File: src/rtl/pll_cfg_pkg.sv
// pll_cfg_pkg: shared states, divider widths and configuration record for the PLL sequencer
package pll_cfg_pkg;
    localparam int MW = 17;
    localparam int NW = 10;
    localparam int PW = 7;
    typedef enum logic [2:0] {IDLE, PD_HOLD, WAIT_LOCK, STABLE, RUN, ERROR} state_e;
    typedef struct packed {
        logic [MW-1:0] m;
        logic [NW-1:0] n;
        logic [PW-1:0] p;
        logic          directi;
        logic          directo;
        logic          bypass;
    } cfg_t;
    localparam cfg_t CFG_RST = '{m: MW'(1), n: NW'(1), p: PW'(1), directi: 1'b0, directo: 1'b0, bypass: 1'b0};
    function automatic logic cfg_valid(input cfg_t c);
        return (|c.m) && (|c.n) && (|c.p);
    endfunction
endpackage

File: src/rtl/pll_cfg_ctrl_if.sv
// pll_cfg_ctrl_if: configuration request/acknowledge handshake
interface pll_cfg_ctrl_if;
    import pll_cfg_pkg::*;
    logic req;
    cfg_t data;
    logic ack;
    logic done;
    modport master (output req, data, input ack, done);
    modport slave (input req, data, output ack, done);
endinterface

File: src/rtl/pll_lock_sync.sv
// pll_lock_sync: two-flop synchronizer for the raw PLL lock, held low while force_low_i
module pll_lock_sync (
    input  logic clkin,
    input  logic rst_n,
    input  logic lock_i,
    input  logic force_low_i,
    output logic lock_s_o
);
    logic [1:0] sync_q;
    always_ff @(posedge clkin or negedge rst_n)
        if (!rst_n) sync_q <= 2'b00;
        else sync_q <= force_low_i ? 2'b00 : {sync_q[0], lock_i};
    assign lock_s_o = sync_q[1];
endmodule

File: src/rtl/pll_cfg_ctrl.sv
// pll_cfg_ctrl: power-down/load/release/lock-wait sequencer driving the analog PLL controls
module pll_cfg_ctrl import pll_cfg_pkg::*; #(
    parameter int PD_CYCLES    = 4,
    parameter int LOCK_TIMEOUT = 64,
    parameter int LOCK_STABLE  = 8,
    parameter int MAX_RETRY    = 2,
    parameter bit AUTO_RELOCK  = 1'b1
) (
    input  logic          clkin,
    input  logic          rst_n,
    pll_cfg_ctrl_if.slave cfg,
    output logic          pll_pd_o,
    output logic [MW-1:0] pll_mdec_o,
    output logic [NW-1:0] pll_ndec_o,
    output logic [PW-1:0] pll_pdec_o,
    output logic          pll_mreq_o,
    output logic          pll_nreq_o,
    output logic          pll_preq_o,
    output logic          pll_directi_o,
    output logic          pll_directo_o,
    output logic          pll_bypass_o,
    output logic          pll_clken_o,
    input  logic          pll_lock_i,
    output logic          busy_o,
    output logic          locked_o,
    output logic          err_invalid_o,
    output logic          err_timeout_o,
    output logic          lock_lost_o,
    output logic [1:0]    retry_cnt_o
);
    localparam int CMAX = LOCK_TIMEOUT > PD_CYCLES ? (LOCK_TIMEOUT > LOCK_STABLE ? LOCK_TIMEOUT : LOCK_STABLE)
                                                   : (PD_CYCLES > LOCK_STABLE ? PD_CYCLES : LOCK_STABLE);
    localparam int CW = $clog2(CMAX + 1);

    state_e        state_q, state_d;
    logic [CW-1:0] cnt_q, cnt_d;
    cfg_t          cfg_q, cfg_d;
    logic          pd_q, pd_d, clken_q, clken_d, req_q, req_d, ack_q, ack_d, done_q, done_d;
    logic          inv_q, inv_d, to_q, to_d, lost_q, lost_d;
    logic [1:0]    retry_q, retry_d;
    logic          lock_s, lost_now, accept;

    pll_lock_sync u_sync (
        .clkin(clkin),
        .rst_n(rst_n),
        .lock_i(pll_lock_i),
        .force_low_i(pd_q),
        .lock_s_o(lock_s)
    );

    // bypass mode runs without a lock reference, so lock loss is ignored there
    assign lost_now = state_q == RUN && !lock_s && !cfg_q.bypass;
    assign accept   = cfg.req && (state_q inside {IDLE, RUN, ERROR});

    always_comb begin
        state_d = state_q;
        cnt_d   = cnt_q + 1'b1;
        cfg_d   = cfg_q;
        ack_d   = 1'b0;
        done_d  = 1'b0;
        inv_d   = inv_q;
        to_d    = to_q;
        lost_d  = lost_q | lost_now;
        retry_d = retry_q;
        if (accept) begin
            ack_d   = 1'b1;
            to_d    = 1'b0;
            lost_d  = lost_now;
            retry_d = 2'd0;
            cnt_d   = '0;
            inv_d   = !cfg_valid(cfg.data);
            state_d = inv_d ? IDLE : PD_HOLD;
            cfg_d   = inv_d ? cfg_q : cfg.data;
        end else begin
            case (state_q)
                PD_HOLD: if (cnt_q == CW'(PD_CYCLES - 1)) begin
                    state_d = cfg_q.bypass ? RUN : WAIT_LOCK;
                    done_d  = cfg_q.bypass;
                    cnt_d   = '0;
                end
                WAIT_LOCK: if (lock_s) begin
                    state_d = STABLE;
                    cnt_d   = CW'(1);
                end else if (cnt_q == CW'(LOCK_TIMEOUT - 1)) begin
                    cnt_d   = '0;
                    state_d = retry_q < 2'(MAX_RETRY) ? PD_HOLD : ERROR;
                    retry_d = retry_q < 2'(MAX_RETRY) ? retry_q + 2'd1 : retry_q;
                    to_d    = retry_q >= 2'(MAX_RETRY);
                end
                STABLE: if (!lock_s) begin
                    state_d = WAIT_LOCK;
                    cnt_d   = '0;
                end else if (cnt_q == CW'(LOCK_STABLE - 1)) begin
                    state_d = RUN;
                    done_d  = 1'b1;
                end
                RUN: if (lost_now) begin
                    state_d = AUTO_RELOCK ? WAIT_LOCK : ERROR;
                    cnt_d   = '0;
                end
                default: ;
            endcase
        end
        pd_d    = state_d inside {IDLE, PD_HOLD, ERROR};
        clken_d = state_d == RUN;
        req_d   = state_d == PD_HOLD;
    end

    always_ff @(posedge clkin or negedge rst_n)
        if (!rst_n) begin
            state_q <= IDLE;
            cnt_q   <= '0;
            cfg_q   <= CFG_RST;
            pd_q    <= 1'b1;
            clken_q <= 1'b0;
            req_q   <= 1'b0;
            ack_q   <= 1'b0;
            done_q  <= 1'b0;
            inv_q   <= 1'b0;
            to_q    <= 1'b0;
            lost_q  <= 1'b0;
            retry_q <= 2'd0;
        end else begin
            state_q <= state_d;
            cnt_q   <= cnt_d;
            cfg_q   <= cfg_d;
            pd_q    <= pd_d;
            clken_q <= clken_d;
            req_q   <= req_d;
            ack_q   <= ack_d;
            done_q  <= done_d;
            inv_q   <= inv_d;
            to_q    <= to_d;
            lost_q  <= lost_d;
            retry_q <= retry_d;
        end

    assign cfg.ack       = ack_q;
    assign cfg.done      = done_q;
    assign pll_pd_o      = pd_q;
    assign pll_mdec_o    = cfg_q.m;
    assign pll_ndec_o    = cfg_q.n;
    assign pll_pdec_o    = cfg_q.p;
    assign pll_mreq_o    = req_q;
    assign pll_nreq_o    = req_q;
    assign pll_preq_o    = req_q;
    assign pll_directi_o = cfg_q.directi;
    assign pll_directo_o = cfg_q.directo;
    assign pll_bypass_o  = cfg_q.bypass;
    assign pll_clken_o   = clken_q;
    assign busy_o        = state_q inside {PD_HOLD, WAIT_LOCK, STABLE};
    assign locked_o      = state_q == RUN;
    assign err_invalid_o = inv_q;
    assign err_timeout_o = to_q;
    assign lock_lost_o   = lost_q;
    assign retry_cnt_o   = retry_q;
endmodule

File: src/flat_wrapper.sv
// flat-port wrapper written by rule: the top's interface ports become plain ports
module pll_cfg_ctrl_flat import pll_cfg_pkg::*;
#(
    parameter int PD_CYCLES    = 4,
    parameter int LOCK_TIMEOUT = 64,
    parameter int LOCK_STABLE  = 8,
    parameter int MAX_RETRY    = 2,
    parameter bit AUTO_RELOCK  = 1'b1
)
  (clkin, rst_n, pll_pd_o, pll_mdec_o, pll_ndec_o, pll_pdec_o, pll_mreq_o, pll_nreq_o, pll_preq_o, pll_directi_o, pll_directo_o, pll_bypass_o, pll_clken_o, pll_lock_i, busy_o, locked_o, err_invalid_o, err_timeout_o, lock_lost_o, retry_cnt_o, cfg_req, cfg_data, cfg_ack, cfg_done);
  pll_cfg_ctrl_if cfg_i ();
  input  logic clkin;
  input  logic rst_n;
  output logic pll_pd_o;
  output logic [MW-1:0] pll_mdec_o;
  output logic [NW-1:0] pll_ndec_o;
  output logic [PW-1:0] pll_pdec_o;
  output logic pll_mreq_o;
  output logic pll_nreq_o;
  output logic pll_preq_o;
  output logic pll_directi_o;
  output logic pll_directo_o;
  output logic pll_bypass_o;
  output logic pll_clken_o;
  input  logic pll_lock_i;
  output logic busy_o;
  output logic locked_o;
  output logic err_invalid_o;
  output logic err_timeout_o;
  output logic lock_lost_o;
  output logic [1:0] retry_cnt_o;
  input wire logic [$bits(cfg_i.req)-1:0] cfg_req;
  input wire logic [$bits(cfg_i.data)-1:0] cfg_data;
  output wire logic [$bits(cfg_i.ack)-1:0] cfg_ack;
  output wire logic [$bits(cfg_i.done)-1:0] cfg_done;
  assign cfg_i.req = cfg_req;
  assign cfg_i.data = cfg_data;
  assign cfg_ack = cfg_i.ack;
  assign cfg_done = cfg_i.done;
  pll_cfg_ctrl #(.PD_CYCLES(PD_CYCLES), .LOCK_TIMEOUT(LOCK_TIMEOUT), .LOCK_STABLE(LOCK_STABLE), .MAX_RETRY(MAX_RETRY), .AUTO_RELOCK(AUTO_RELOCK)) u_core (.clkin(clkin), .rst_n(rst_n), .cfg(cfg_i), .pll_pd_o(pll_pd_o), .pll_mdec_o(pll_mdec_o), .pll_ndec_o(pll_ndec_o), .pll_pdec_o(pll_pdec_o), .pll_mreq_o(pll_mreq_o), .pll_nreq_o(pll_nreq_o), .pll_preq_o(pll_preq_o), .pll_directi_o(pll_directi_o), .pll_directo_o(pll_directo_o), .pll_bypass_o(pll_bypass_o), .pll_clken_o(pll_clken_o), .pll_lock_i(pll_lock_i), .busy_o(busy_o), .locked_o(locked_o), .err_invalid_o(err_invalid_o), .err_timeout_o(err_timeout_o), .lock_lost_o(lock_lost_o), .retry_cnt_o(retry_cnt_o));
endmodule
File: config.mk
export PLATFORM = ihp-sg13g2
export DESIGN_NAME = pll_cfg_ctrl_flat
export DESIGN_NICKNAME = d
export VERILOG_FILES = /design/src/rtl/pll_cfg_pkg.sv /design/src/rtl/pll_cfg_ctrl_if.sv /design/src/rtl/pll_lock_sync.sv /design/src/rtl/pll_cfg_ctrl.sv /design/src/flat_wrapper.sv
export SDC_FILE = /design/constraint.sdc
export NUM_CORES = 1
export LEC_CHECK = 0
export BUFFER_PORTS_ARGS = -buffer_cell sg13g2_buf_2
export CORE_MARGIN = 20
export CORE_UTILIZATION = 46
export CTS_CLUSTER_DIAMETER = 150
export DETAILED_ROUTE_END_ITERATION = 16
export PLACE_DENSITY_LB_ADDON = 0.12
export SLEW_MARGIN = 20
export SYNTH_ARGS = -nofsm -noshare
export SYNTH_HDL_FRONTEND = slang
export SYNTH_HIERARCHICAL = 1
export SYNTH_SLANG_ARGS = --single-unit
File: constraint.sdc
create_clock -name clkin -period 1.35 [get_ports clkin]
set_input_delay 0.2025 -clock clkin [delete_from_list [all_inputs] [get_ports clkin]]
set_output_delay 0.2025 -clock clkin [all_outputs]
set_load 0.01 [all_outputs]
Word-level counts from Yosys, hierarchy flattened
Cells that the tools add are included.
{ "op_classes": {"mul": 0, "bitwise": 1, "shifts": 0, "n_eq_ne": 12, "n_reduce_logical": 22, "n_addsub": 2, "n_lt_le_gt_ge": 2, "n_div": 0, "mux": 35} }
{ "op_table": {"columns": ["op", "n"], "rows": [
  ["two-way mux 7 bit", 6],
  ["one-hot mux 7 bit (4 select lines)", 1],
  ["two-way mux 3 bit", 9],
  ["OR reduction 17 bit", 1],
  ["equality test 3 bit (second input constant)", 4],
  ["two-way mux 2 bit", 6],
  ["one-hot mux 3 bit (4 select lines)", 1],
  ["two-way mux 1 bit", 11],
  ["OR reduction 10 bit", 1],
  ["nonzero test 3 bit", 3],
  ["adder 7 x 1 -> 7 bit (second input constant)", 1],
  ["equality test 7 x 2 -> 1 bit (second input constant)", 1],
  ["equality test 7 x 3 -> 1 bit (second input constant)", 1],
  ["equality test 7 x 6 -> 1 bit (second input constant)", 1],
  ["OR reduction 7 bit", 1],
  ["equality test 3 x 1 -> 1 bit (second input constant)", 2],
  ["equality test 3 x 2 -> 1 bit (second input constant)", 2],
  ["zero test 3 bit", 2],
  ["nonzero test 2 bit", 3],
  ["logical AND 1 bit", 5],
  ["AND reduction 4 bit", 1],
  ["zero test 1 bit", 3],
  ["AND reduction 3 bit", 1],
  ["adder 2 x 1 -> 2 bit (second input constant)", 1],
  ["other kinds (6)", 6]
]} }
{ "word_totals": {"mem_count": 0, "mem_bits_ro": 0, "inputBits": 41, "elab_cells": 92, "ff_bits": 59, "latch_bits": 0, "ram_bits": 0, "out_inout_bits": 51} }

Logic depth before layout (Yosys ltp)
Gate-level depths: netlist of the first run.
{ "logic_depth": {"word_depth": 8, "depth_mapped": 7, "mapped_depth_nobuf": 6} }

Hierarchy
Netlist of the first run, hierarchy kept.
{ "modules_own_cells": {"columns": ["module", "area_each_um2", "seq_area_each_um2", "cells_per_inst", "instances"], "rows": [
  ["pll_cfg_ctrl", 4702.8, 2792.4, 227, 1],
  ["pll_lock_sync", 116.1, 98.0, 4, 1]
]} }

Worst setup path after synthesis of the first run
OpenSTA, ideal clock, no wires.
{ "synth_path": {"kind": "register -> register", "from": "reg u_core.state_q[2]", "to": "reg u_core.cfg_q (netlist bit u_core/pll_directi_o)", "path_stages_with_launch": 8, "t_required_ns": 1.232, "path_buffers": 2, "arrival_ns": 1.210, "setup_time_ns": 0.118, "period_less_slack_ns": 1.328, "path_slack_ns": 0.022, "cell_sequence": "dfrbpq_1 -> nand2b_1 -> nand3_1 -> a221oi_1 -> nand2_1 -> buf_4 -> buf_4 -> mux2_1"} }
{ "synth_via": {"elab_chain_len": 4, "word_cells_on_any_way": 6, "cone_classes": "2 x eq/ne; 4 x reduce/logical"} }
{ "synth_rtl": {"columns": ["element", "line", "text"], "rows": [
  ["start: declaration", "pll_cfg_ctrl.sv:35", "state_e state_q, state_d;"],
  ["start signal: assignment", "pll_cfg_ctrl.sv:124", "state_q <= state_d;"],
  ["equality test 3 bit / zero test 3 bit (equally long branches)", "pll_cfg_ctrl.sv:53", "assign accept = cfg.req && (state_q inside {IDLE, RUN, ERROR});"],
  ["nonzero test 3 bit *", "pll_cfg_ctrl.sv:53", null],
  ["logical AND 1 bit *", "pll_cfg_ctrl.sv:53", null],
  ["AND reduction 2 bit (no source line) *", null, null],
  ["end signal: assignment", "pll_cfg_ctrl.sv:126", "cfg_q <= cfg_d;"],
  ["end: declaration", "pll_cfg_ctrl.sv:37", "cfg_t cfg_q, cfg_d;"]
]} }
Every way passes the cells marked *; elsewhere a longest branch is shown, timed or not.
A chain may end at the register's enable or synchronous reset.

Worst setup path after layout of the first run
{ "layout_path": {"from": "reg u_core.cnt_q[0]", "to": "reg u_core.req_q (netlist: u_core/pll_mreq_o)"} }
{ "layout_via": {"elab_chain_len": 6, "word_cells_on_any_way": 11, "cone_classes": "4 x eq/ne; 7 x mux"} }
{ "layout_rtl": {"columns": ["element", "line", "text"], "rows": [
  ["start: declaration", "pll_cfg_ctrl.sv:36", "logic [CW-1:0] cnt_q, cnt_d;"],
  ["start signal: assignment", "pll_cfg_ctrl.sv:125", "cnt_q <= cnt_d;"],
  ["equality test 7 x 3 -> 1 bit / equality test 7 x 6 -> 1 bit (equally long branches)", "pll_cfg_ctrl.sv:93, pll_cfg_ctrl.sv:84", null],
  ["two-way mux 3 bit (on tied branches)", "pll_cfg_ctrl.sv:93, pll_cfg_ctrl.sv:84", null],
  ["two-way mux 3 bit (on tied branches)", "pll_cfg_ctrl.sv:90, pll_cfg_ctrl.sv:81", null],
  ["one-hot mux 3 bit (4 select lines) *", "pll_cfg_ctrl.sv:75", "case (state_q)"],
  ["two-way mux 3 bit *", "pll_cfg_ctrl.sv:65", "if (accept) begin"],
  ["equality test 3 x 1 -> 1 bit *", "pll_cfg_ctrl.sv:106", "req_d = state_d == PD_HOLD;"],
  ["via u_core.req_d", "pll_cfg_ctrl.sv:38", "logic pd_q, pd_d, clken_q, clken_d, req_q, req_d, ack_q, ack_d, done_q, done_d;"],
  ["end signal: assignment", "pll_cfg_ctrl.sv:129", "req_q <= req_d;"],
  ["end: declaration", "pll_cfg_ctrl.sv:38", null]
]} }
Mark *: on every way through the listed nets, which the timed path passes. The rest lies on a longest branch.

==> results.cfg, run 1 <==
[setup_path]
regToRegStartpoint = u_core/cnt_q[0]
worstSetupEndpointType = flip-flop
crit_chain = nand4_1 -> buf_1 -> o21ai_1 -> o21ai_1 -> or2_1 -> a221oi_1
path_buf_inv = 1
critPathLaunch = u_core/cnt_q[0]
required_ns = 1.54
critical_path.most_common_cell = o21ai_1
critPathKind = flip-flop to flip-flop
cp_top_family = compound AO/OA/AOI/OAI gates
slowest_stage = dfrbpq_1
path_max_fanout = 7
slowest_delay_ns = 0.24
worst_setup_path_start_kind = flip-flop
arrival_ns = 1.43

[clocking]
clkTransAtPathRegs_ns = 0.03
cts_tree = built
cts_buffers = 17
cts_sinks = 59
cts_max_level = 4
clock_latency_ns = 0.33
root_buffer = buf_4
clk_path_buf_depth = 2

[power]
pwr-share-clk_pct = 19.5
ir_drop_mv = 10.3
p_switching_mw = 1.76
seq_power_share_pct = 50.9
p_int_mw = 5.41
p_leak_nw = 276
power.density_nw_per_um2 = 1120
swShare_pct = 24.5
power_frac_comb_pct = 29.6

[floorplan]
coreArea_um2 = 10000
tapCellCount = 0
die_x_um = 142
dieHeight_um = 142
ioPinCount = 92
start_util_pct = 48.2
fp-row-count = 26
dieArea_um2 = 20300

[timing]
finalCritPeriodShare_pct = 92.0
drv_fanout = 1
fin_setup_tns_ns = 0
slew_headroom_pct = 91.4
clock_skew_ns = 0.00606
slew_violations = 0
fmaxAchievable_mhz = 805
rsz0062_at_grt = no
setup_ws_ns = 0.108
min_period_ns = 1.24
tightest_slew_ns = 0.217
setup_viol = 0
hold_viol_final = 0
whs_ns = 0.0304

[placed_design]
io_buffers = 91
place_ws_ns = 0.0307
gp_congestion = 0.556
hpwl_mm = 8.06

[drt]
routed-wl-metal3_mm = 4.41
via_per_inst = 5.57
drc = 0
vias = 2096
antenna_left = 0
detail_route.iter0.violations = 79
wire_per_inst_um = 26.5
wl_mm = 9.97
drtPass1Iterations = 4
routedLengthmetal2_mm = 5.52
metal4_length_um = 41

[global_routing]
grt_pass1_wl_mm = 14.9
grt_pass1_vias = 2274
antenna_found_initial = 0
gr-total-overflow = 0
gr-usage-all-layers_pct = 6.99
grt_max_degree = 17

[synth]
synth_cells = 231
yosysTopAreaCellShare_pct = 60.0
synth_seq_cells = 59
synth_top_area_cell = dfrbpq_1
synthSimpleGateAreaFrac_pct = 14.1
yosysSeqAreaShare_pct = 60.0
synthTopCellsByArea = dfrbpq_1, mux2_1, nor2_1
syn_nets = 272
synth_comb_area_leader = simple AND/OR/NAND/NOR gates
synth_ff_type = dfrbpq_1
postSynthAreaPerCell_um2 = 20.9
synthesis.yosys.warnings = 5
synth_xor_area_share_pct = 2.11
syn_area_um2 = 4820
netlist-cell-type-count = 27
synth_compound_area_share_pct = 7.45
synthMuxAreaShare_pct = 12.8

[cells_and_area]
drive_gt1_share_pct = 31.9
nets = 414
postLayoutCoreUtil_pct = 63.9
layout_commonest_cell = buf_2
mostFrequentLayoutCells = buf_2, dfrbpq_1, mux2_1, buf_1, buf_8
nFillCells = 488
num_antenna_cells = 0
syn_to_final_growth_pct = 32.5

[outcome]
status = complete, but fails checks
violations = fanout limit

[worst_hold_path]
hold_path.class = input port to flip-flop
hp-start = cfg_data[20]

[flow_run]
maxCapViolations = 0
[path summary, 6_finish.rpt]
path | end | slack [ns] | cells past startpoint
worst max-delay path | u_core/pll_mreq_o | 0.11 | 6
worst min-delay path | u_core/pll_mdec_o[0] | 0.03 | 2
worst max register to register | u_core/pll_mreq_o | 0.11 | 6
worst min register to register | u_core/u_sync/sync_q[1] | 0.26 | 1
max in group asynchronous | u_core/pll_mdec_o[6] | 0.79 | 3
min in group asynchronous | u_core/u_sync/sync_q[1] | 0.09 | 1
[state kept, by name, summed over array words and instances, names as in the netlist, 2 cells and up]
register              count
u_core/pll_mdec_o        17
u_core/pll_ndec_o        10
u_core/cnt_q              7
u_core/pll_pdec_o         7
u_core/state_q            3
u_core/retry_cnt_o        2
u_core/u_sync/sync_q      2
[power by group through the flow]
stage          combinational [mW]  sequential, mW  clock, mW
4_1_cts                      2.11            3.67       1.42
6_report                     2.12            3.65       1.40
5_1_grt                      2.31            3.72       1.50
3_5_place_dp                 2.11            3.67          0
2_1_floorplan                1.07            3.74          0
3_3_place_gp                 2.07            3.68          0
[worst register-to-register path, delay by kind of cell (launching register included)]
kind | cells | stage delay, ns
and+or+nand+nor | 2 | 0.33
AOI/OAI and AO/OA | 3 | 0.39
DFF | 1 | 0.24
buffers and inverters | 1 | 0.15
[layer usage]
metal | global-route usage, % | up-vias | part of all wire (%)
Metal1 | - | 1148 | -
Metal2 | 17.3 | 938 | 55
Metal3 | 11.4 | 10 | 44
Metal4 | 0 | 0 | 0.41
Metal5 | 0 | - | 0
[cell families after synthesis]
kind of cell,after synthesis
multiplexers,34
buffers and inverters,24
flip-flops,59
XOR/XNOR,7
AND/OR/NAND/NOR,73
AO/OA/AOI/OAI,34
[final cells by class]
type	count	area, um^2	share of cell area, %
flip-flops and latches	59	2890	45.3
multi-input cells	148	1770	27.7
clock buffers	17	392	6.14
clock inverters	5	27.2	0.426
repair buffers	135	1240	19.4
inverters	12	67.1	1.05
[Yosys cell counts (4+ instances only)]
library cell and instances:
a21o_1 8, or2_1 4, nor2_1 15, and2_1 5, nor2b_1 6, xnor2_1 4, a21oi_1 8, dfrbpq_1 59
o21ai_1 12, mux2_1 34, nand2_1 9, inv_1 12, nor4_1 10, buf_1 7, nor3_1 7
[metrics by stage]
stage	instance area (um^2)	power, mW	std cells
3_5_place_dp	5920	5.78	352
4_1_cts	6340	7.20	374
6_report	6390	7.17	376
3_3_place_gp	5920	5.75	352
5_1_grt	6390	7.53	376
2_1_floorplan	4820	4.81	231
[timing repair]
item                       in CTS  in global routing
hold buffers                    0                  1
hold endpoints to repair        0                  1
setup buffers                   0                  1
resized for setup               0                  3
setup endpoints to repair       0                  8
(Power assumes the default switching activity.)
==> inputs of run 2 (changes only) <==
--- a/config.mk
+++ b/config.mk
@@ -11,6 +11,7 @@
 export CTS_CLUSTER_DIAMETER = 150
 export DETAILED_ROUTE_END_ITERATION = 16
 export PLACE_DENSITY_LB_ADDON = 0.12
+export REMOVE_ABC_BUFFERS = 1
 export SLEW_MARGIN = 20
 export SYNTH_ARGS = -nofsm -noshare
 export SYNTH_HDL_FRONTEND = slang
==> results.cfg, run 2 (synthesis gave the netlist of run 1 again) <==
[timing]
slew_violations = 0
drv_fanout = 1
tightest_slew_ns = 0.300
hold_viol_final = 0
finalCritPeriodShare_pct = 89.1
slew_headroom_pct = 88.1
min_period_ns = 1.20
setup_viol = 0
rsz0062_at_grt = no
fmaxAchievable_mhz = 831
clock_skew_ns = 0.00385

[drt]
wl_mm = 9.75
vias = 2092
via_per_inst = 5.58
antenna_left = 0
wire_per_inst_um = 26.0
drtPass1Iterations = 4
drc = 0
detail_route.iter0.violations = 107

[cells_and_area]
layout_commonest_cell = buf_2
postLayoutCoreUtil_pct = 63.6
instances_no_fill = 375
mostFrequentLayoutCells = buf_2, dfrbpq_1, mux2_1
largest_reg_flops = 17
drive_gt1_share_pct = 32.3
num_antenna_cells = 0
syn_to_final_growth_pct = 31.9
nets = 413

[power]
power.total_mw = 7.12
power.density_nw_per_um2 = 1120
p_leak_nw = 272
ir_drop_mv = 7.57

[placed_design]
gp_congestion = 0.577
io_buffers = 91
placed_cells = 351
hpwl_mm = 7.97

[global_routing]
antenna_found_initial = 0
grt_max_degree = 17
gr-usage-all-layers_pct = 6.96
gr-total-overflow = 0
grt_pass1_wl_mm = 15.0
grt_pass1_vias = 2302

[clocking]
cts_max_level = 4
cts_sinks = 59
clk_path_buf_depth = 2
cts_buffers = 17
clkTransAtPathRegs_ns = 0.03
cts_tree = built
root_buffer = buf_4
clock_latency_ns = 0.32

[floorplan]
start_util_pct = 48.2
tapCellCount = 0
ioPinCount = 92
fp-row-count = 26
coreArea_um2 = 10000
die_x_um = 142
dieArea_um2 = 20300
dieHeight_um = 142

[setup_path]
arrival_ns = 1.38
worst_setup_path_start_kind = flip-flop
required_ns = 1.53
path_max_fanout = 8
worstSetupEndpointType = flip-flop
critPathKind = flip-flop to flip-flop

[worst_hold_path]
hold_path.class = input port to flip-flop

[flow_run]
maxCapViolations = 0

[outcome]
violations = fanout limit
status = complete, but fails checks
## run 2: cell types whose count changed in the layout (fill, tap and decap cells not counted), sizes merged
cell / change
dlygate4sd3: -1
## run 2: repair_timing
item                                    4_1_cts  5_1_grt
setup buffers                                 0        2
hold buffers                                  0        0
endpoints found under the setup margin        0       18
gates resized for setup                       0        1
## run 2: final timing paths
| path | to | depth (start not counted) | startpoint | slack (ns) |
|---|---|---|---|---|
| min | u_core/pll_mdec_o[0] | 2 | cfg_data[20] | 0.03 |
| max in group asynchronous | u_core/pll_mdec_o[11] | 4 | rst_n | 0.64 |
| min reg2reg | u_core/u_sync/sync_q[1] | 1 | u_core/u_sync/sync_q[0] | 0.27 |
| min in group asynchronous | u_core/pll_mdec_o[9] | 1 | rst_n | 0.11 |
| max reg2reg | u_core/pll_mreq_o | 7 | u_core/state_q[2] | 0.15 |
| max | u_core/pll_mreq_o | 7 | u_core/state_q[2] | 0.15 |
## run 2: layer usage
layer,routed length (um),vias to the layer above,track usage (%)
Metal1,-,1149,-
Metal2,4980,899,16.9
Metal3,4510,44,11.6
Metal4,258,0,0
Metal5,0,-,0
## run 2: through the flow
| stage | setup WS, ns | hold WS, ns | TNS, ns | cell area [um^2] |
|---|---|---|---|---|
| after global placement | 0.0702 | 0.255 | 0 | 5910 |
| after detailed placement | 0.00370 | 0.251 | 0 | 5920 |
| after global routing | 0.0104 | 0.00973 | 0 | 6360 |
| final | 0.147 | 0.0325 | 0 | 6360 |
| after CTS | 0.0786 | 0.0184 | 0 | 6340 |
| after floorplan | -0.804 | 0.246 | -30.85 | 4710 |
## run 2: cell type report
class | count | area, um^2
timing repair buffer | 134 | 1220
multi-input combinational | 148 | 1760
inverter | 12 | 65.3
clock inverter | 5 | 27.2
fill | 507 | 3640
clock buffer | 17 | 392
sequential | 59 | 2890
## run 2: critical path: stages, from the launching register on
cell	delay [ns]
dfrbpq_1	0.18
nand2b_1	0.11
nand3_1	0.14
a221oi_1	0.18
nand2_2	0.11
buf_4	0.13
buf_2	0.09
a221oi_1	0.12
## run 2: report_power, final
group          total (mW)  switching (mW)  internal (mW)
Combinational        2.08           0.982           1.10
Clock                1.39           0.489          0.900
Sequential           3.65           0.261           3.39
==> inputs of run 3 (changes only) <==
--- a/config.mk
+++ b/config.mk
@@ -5,9 +5,11 @@
 export SDC_FILE = /design/constraint.sdc
 export NUM_CORES = 1
 export LEC_CHECK = 0
+export ABC_AREA = 1
 export BUFFER_PORTS_ARGS = -buffer_cell sg13g2_buf_2
 export CORE_MARGIN = 20
-export CORE_UTILIZATION = 46
+export CORE_UTILIZATION = 48
+export CTS_BUF_LIST = sg13g2_buf_8
 export CTS_CLUSTER_DIAMETER = 150
 export DETAILED_ROUTE_END_ITERATION = 16
 export PLACE_DENSITY_LB_ADDON = 0.12
==> results.cfg, run 3 <==
[timing]
clock_skew_ns = 0.00368
slew_headroom_pct = 90.2
fmaxAchievable_mhz = 815
setup_viol = 0
drv_fanout = 1
min_period_ns = 1.23
hold_viol_final = 0
whs_ns = 0.122
setup_ws_ns = 0.123
tightest_slew_ns = 0.245
slew_violations = 0
fin_setup_tns_ns = 0
rsz0062_at_grt = no
finalCritPeriodShare_pct = 90.9

[placed_design]
placed_cells = 426
place_ws_ns = 0.000713
hpwl_mm = 8.01
place_area_um2 = 5880
gp_congestion = 0.558
io_buffers = 91

[clocking]
cts_max_level = 4
clock_latency_ns = 0.22
root_buffer = buf_8
cts_setup_buffers = 0
cts_tree = built
clk_path_buf_depth = 2
cts_sinks = 59
clkTransAtPathRegs_ns = 0.03
cts_buffers = 17

[setup_path]
arrival_ns = 1.33
cp_num_cells = 8
ff2ff_setup_slack_ns = 0.12
path_buf_inv = 0
crit_chain = nand3_1 -> nor3_2 -> nand2_1 -> o21ai_1 -> nand3_1 -> nand2_1 -> nand2_1 -> nor2_2
cp_top_family = simple AND/OR/NAND/NOR gates
critical_path.most_common_cell = nand2_1
path_max_fanout = 4
rr_worst_depth = 8
required_ns = 1.45
slowest_delay_ns = 0.20
critPathKind = flip-flop to flip-flop
worstSetupEndpointType = flip-flop
worst_setup_path_start_kind = flip-flop
slowest_stage = dfrbpq_1

[worst_hold_path]
hold_path.class = input port to flip-flop
min_path_cells = 3

[global_routing]
grt_pass1_vias = 2388
grt_max_degree = 17
gr-total-overflow = 0
antenna_found_initial = 0
grt_pass1_wl_mm = 14.9
gr-usage-all-layers_pct = 7.01

[synth]
synthesis.yosys.warnings = 5
syn_area_um2 = 4870
postSynthAreaPerCell_um2 = 15.7
yosysTopAreaCellShare_pct = 59.4
synth_cells = 311
synth_seq_cells = 59
yosysSeqAreaShare_pct = 59.4
ys_top_cells_by_count = dfrbpq_1, nand2_1, inv_1, o21ai_1, nor2_1
synth.most_common_cell = dfrbpq_1
synth_top_area_cell = dfrbpq_1
synthTopCellsByArea = dfrbpq_1, nand2_1, o21ai_1
synth_ff_type = dfrbpq_1
netlist-cell-type-count = 23

[cells_and_area]
syn_to_final_growth_pct = 29.7
postLayoutCoreUtil_pct = 66.6
largest_reg_flops = 17
drive_gt1_share_pct = 28.8
layout_commonest_cell = buf_2
mostFrequentLayoutCells = buf_2, inv_1, dfrbpq_1
nets = 486
final_area_um2 = 6310
num_antenna_cells = 0
instances_no_fill = 448

[outcome]
status = complete, but fails checks
violations = fanout limit

[drt]
drtPass1Iterations = 4
vias = 2329
antenna_left = 0
detail_route.iter0.violations = 95
wl_mm = 9.72
wire_per_inst_um = 21.7
via_per_inst = 5.20
drc = 0

[power]
power.density_nw_per_um2 = 1090
power.total_mw = 6.88
p_leak_nw = 235
ir_drop_mv = 11.0

[floorplan]
coreArea_um2 = 9480
start_util_pct = 51.3
dieArea_um2 = 19800
dieHeight_um = 141
ioPinCount = 92
die_x_um = 141
tapCellCount = 0
fp-row-count = 25

[flow_run]
maxCapViolations = 0
-- run 3: power breakdown --
group | switching [mW] | internal (mW)
combinational | 1.07 | 0.810
sequential | 0.238 | 3.36
clock | 0.481 | 0.923
total | 1.79 | 5.09
-- run 3: final timing paths --
path,startpoint,endpoint
setup / recovery,u_core/cnt_q[2],u_core/pll_mreq_o
hold / removal,pll_lock_i,u_core/u_sync/sync_q[0]
setup reg to reg,u_core/cnt_q[2],u_core/pll_mreq_o
hold reg to reg,u_core/u_sync/sync_q[0],u_core/u_sync/sync_q[1]
max in group asynchronous,rst_n,u_core/pll_mdec_o[0]
min in group asynchronous,rst_n,u_core/cnt_q[6]
-- run 3: per-layer routing --
layer   vias up  global-route usage [%]  routed length (um)
Metal2     1011                    16.9                5240
Metal4        0                       0                  80
Metal3       27                    11.7                4410
Metal5        -                       0                   0
Metal1     1291                       -                   -
-- run 3: cells by family after synthesis --
family | count (synthesis) | synth area share (%)
AO/OA/AOI/OAI | 56 | 10.8
AND/OR/NAND/NOR | 123 | 20.7
flip-flops | 59 | 59.4
buffers and inverters | 73 | 9.13
-- run 3: worst min-delay path, delay by kind of cell --
| kind | cells | cell delay, ns |
|---|---|---|
| AND/OR/NAND/NOR | 1 | 0.02 |
| buffers and inverters | 2 | 0.09 |
-- run 3: timing repair --
action	4_1_cts	5_1_grt
endpoints found under the hold margin	0	0
hold buffers	0	0
endpoints found under the setup margin	0	6
gates resized for setup	0	3
-- run 3: layout make-up --
class,count,area (um^2)
sequential,59,2890
inverter,61,345
clock inverter,5,27.2
timing repair buffer,127,1110
fill,501,3170
multi-input combinational,179,1540
clock buffer,17,401
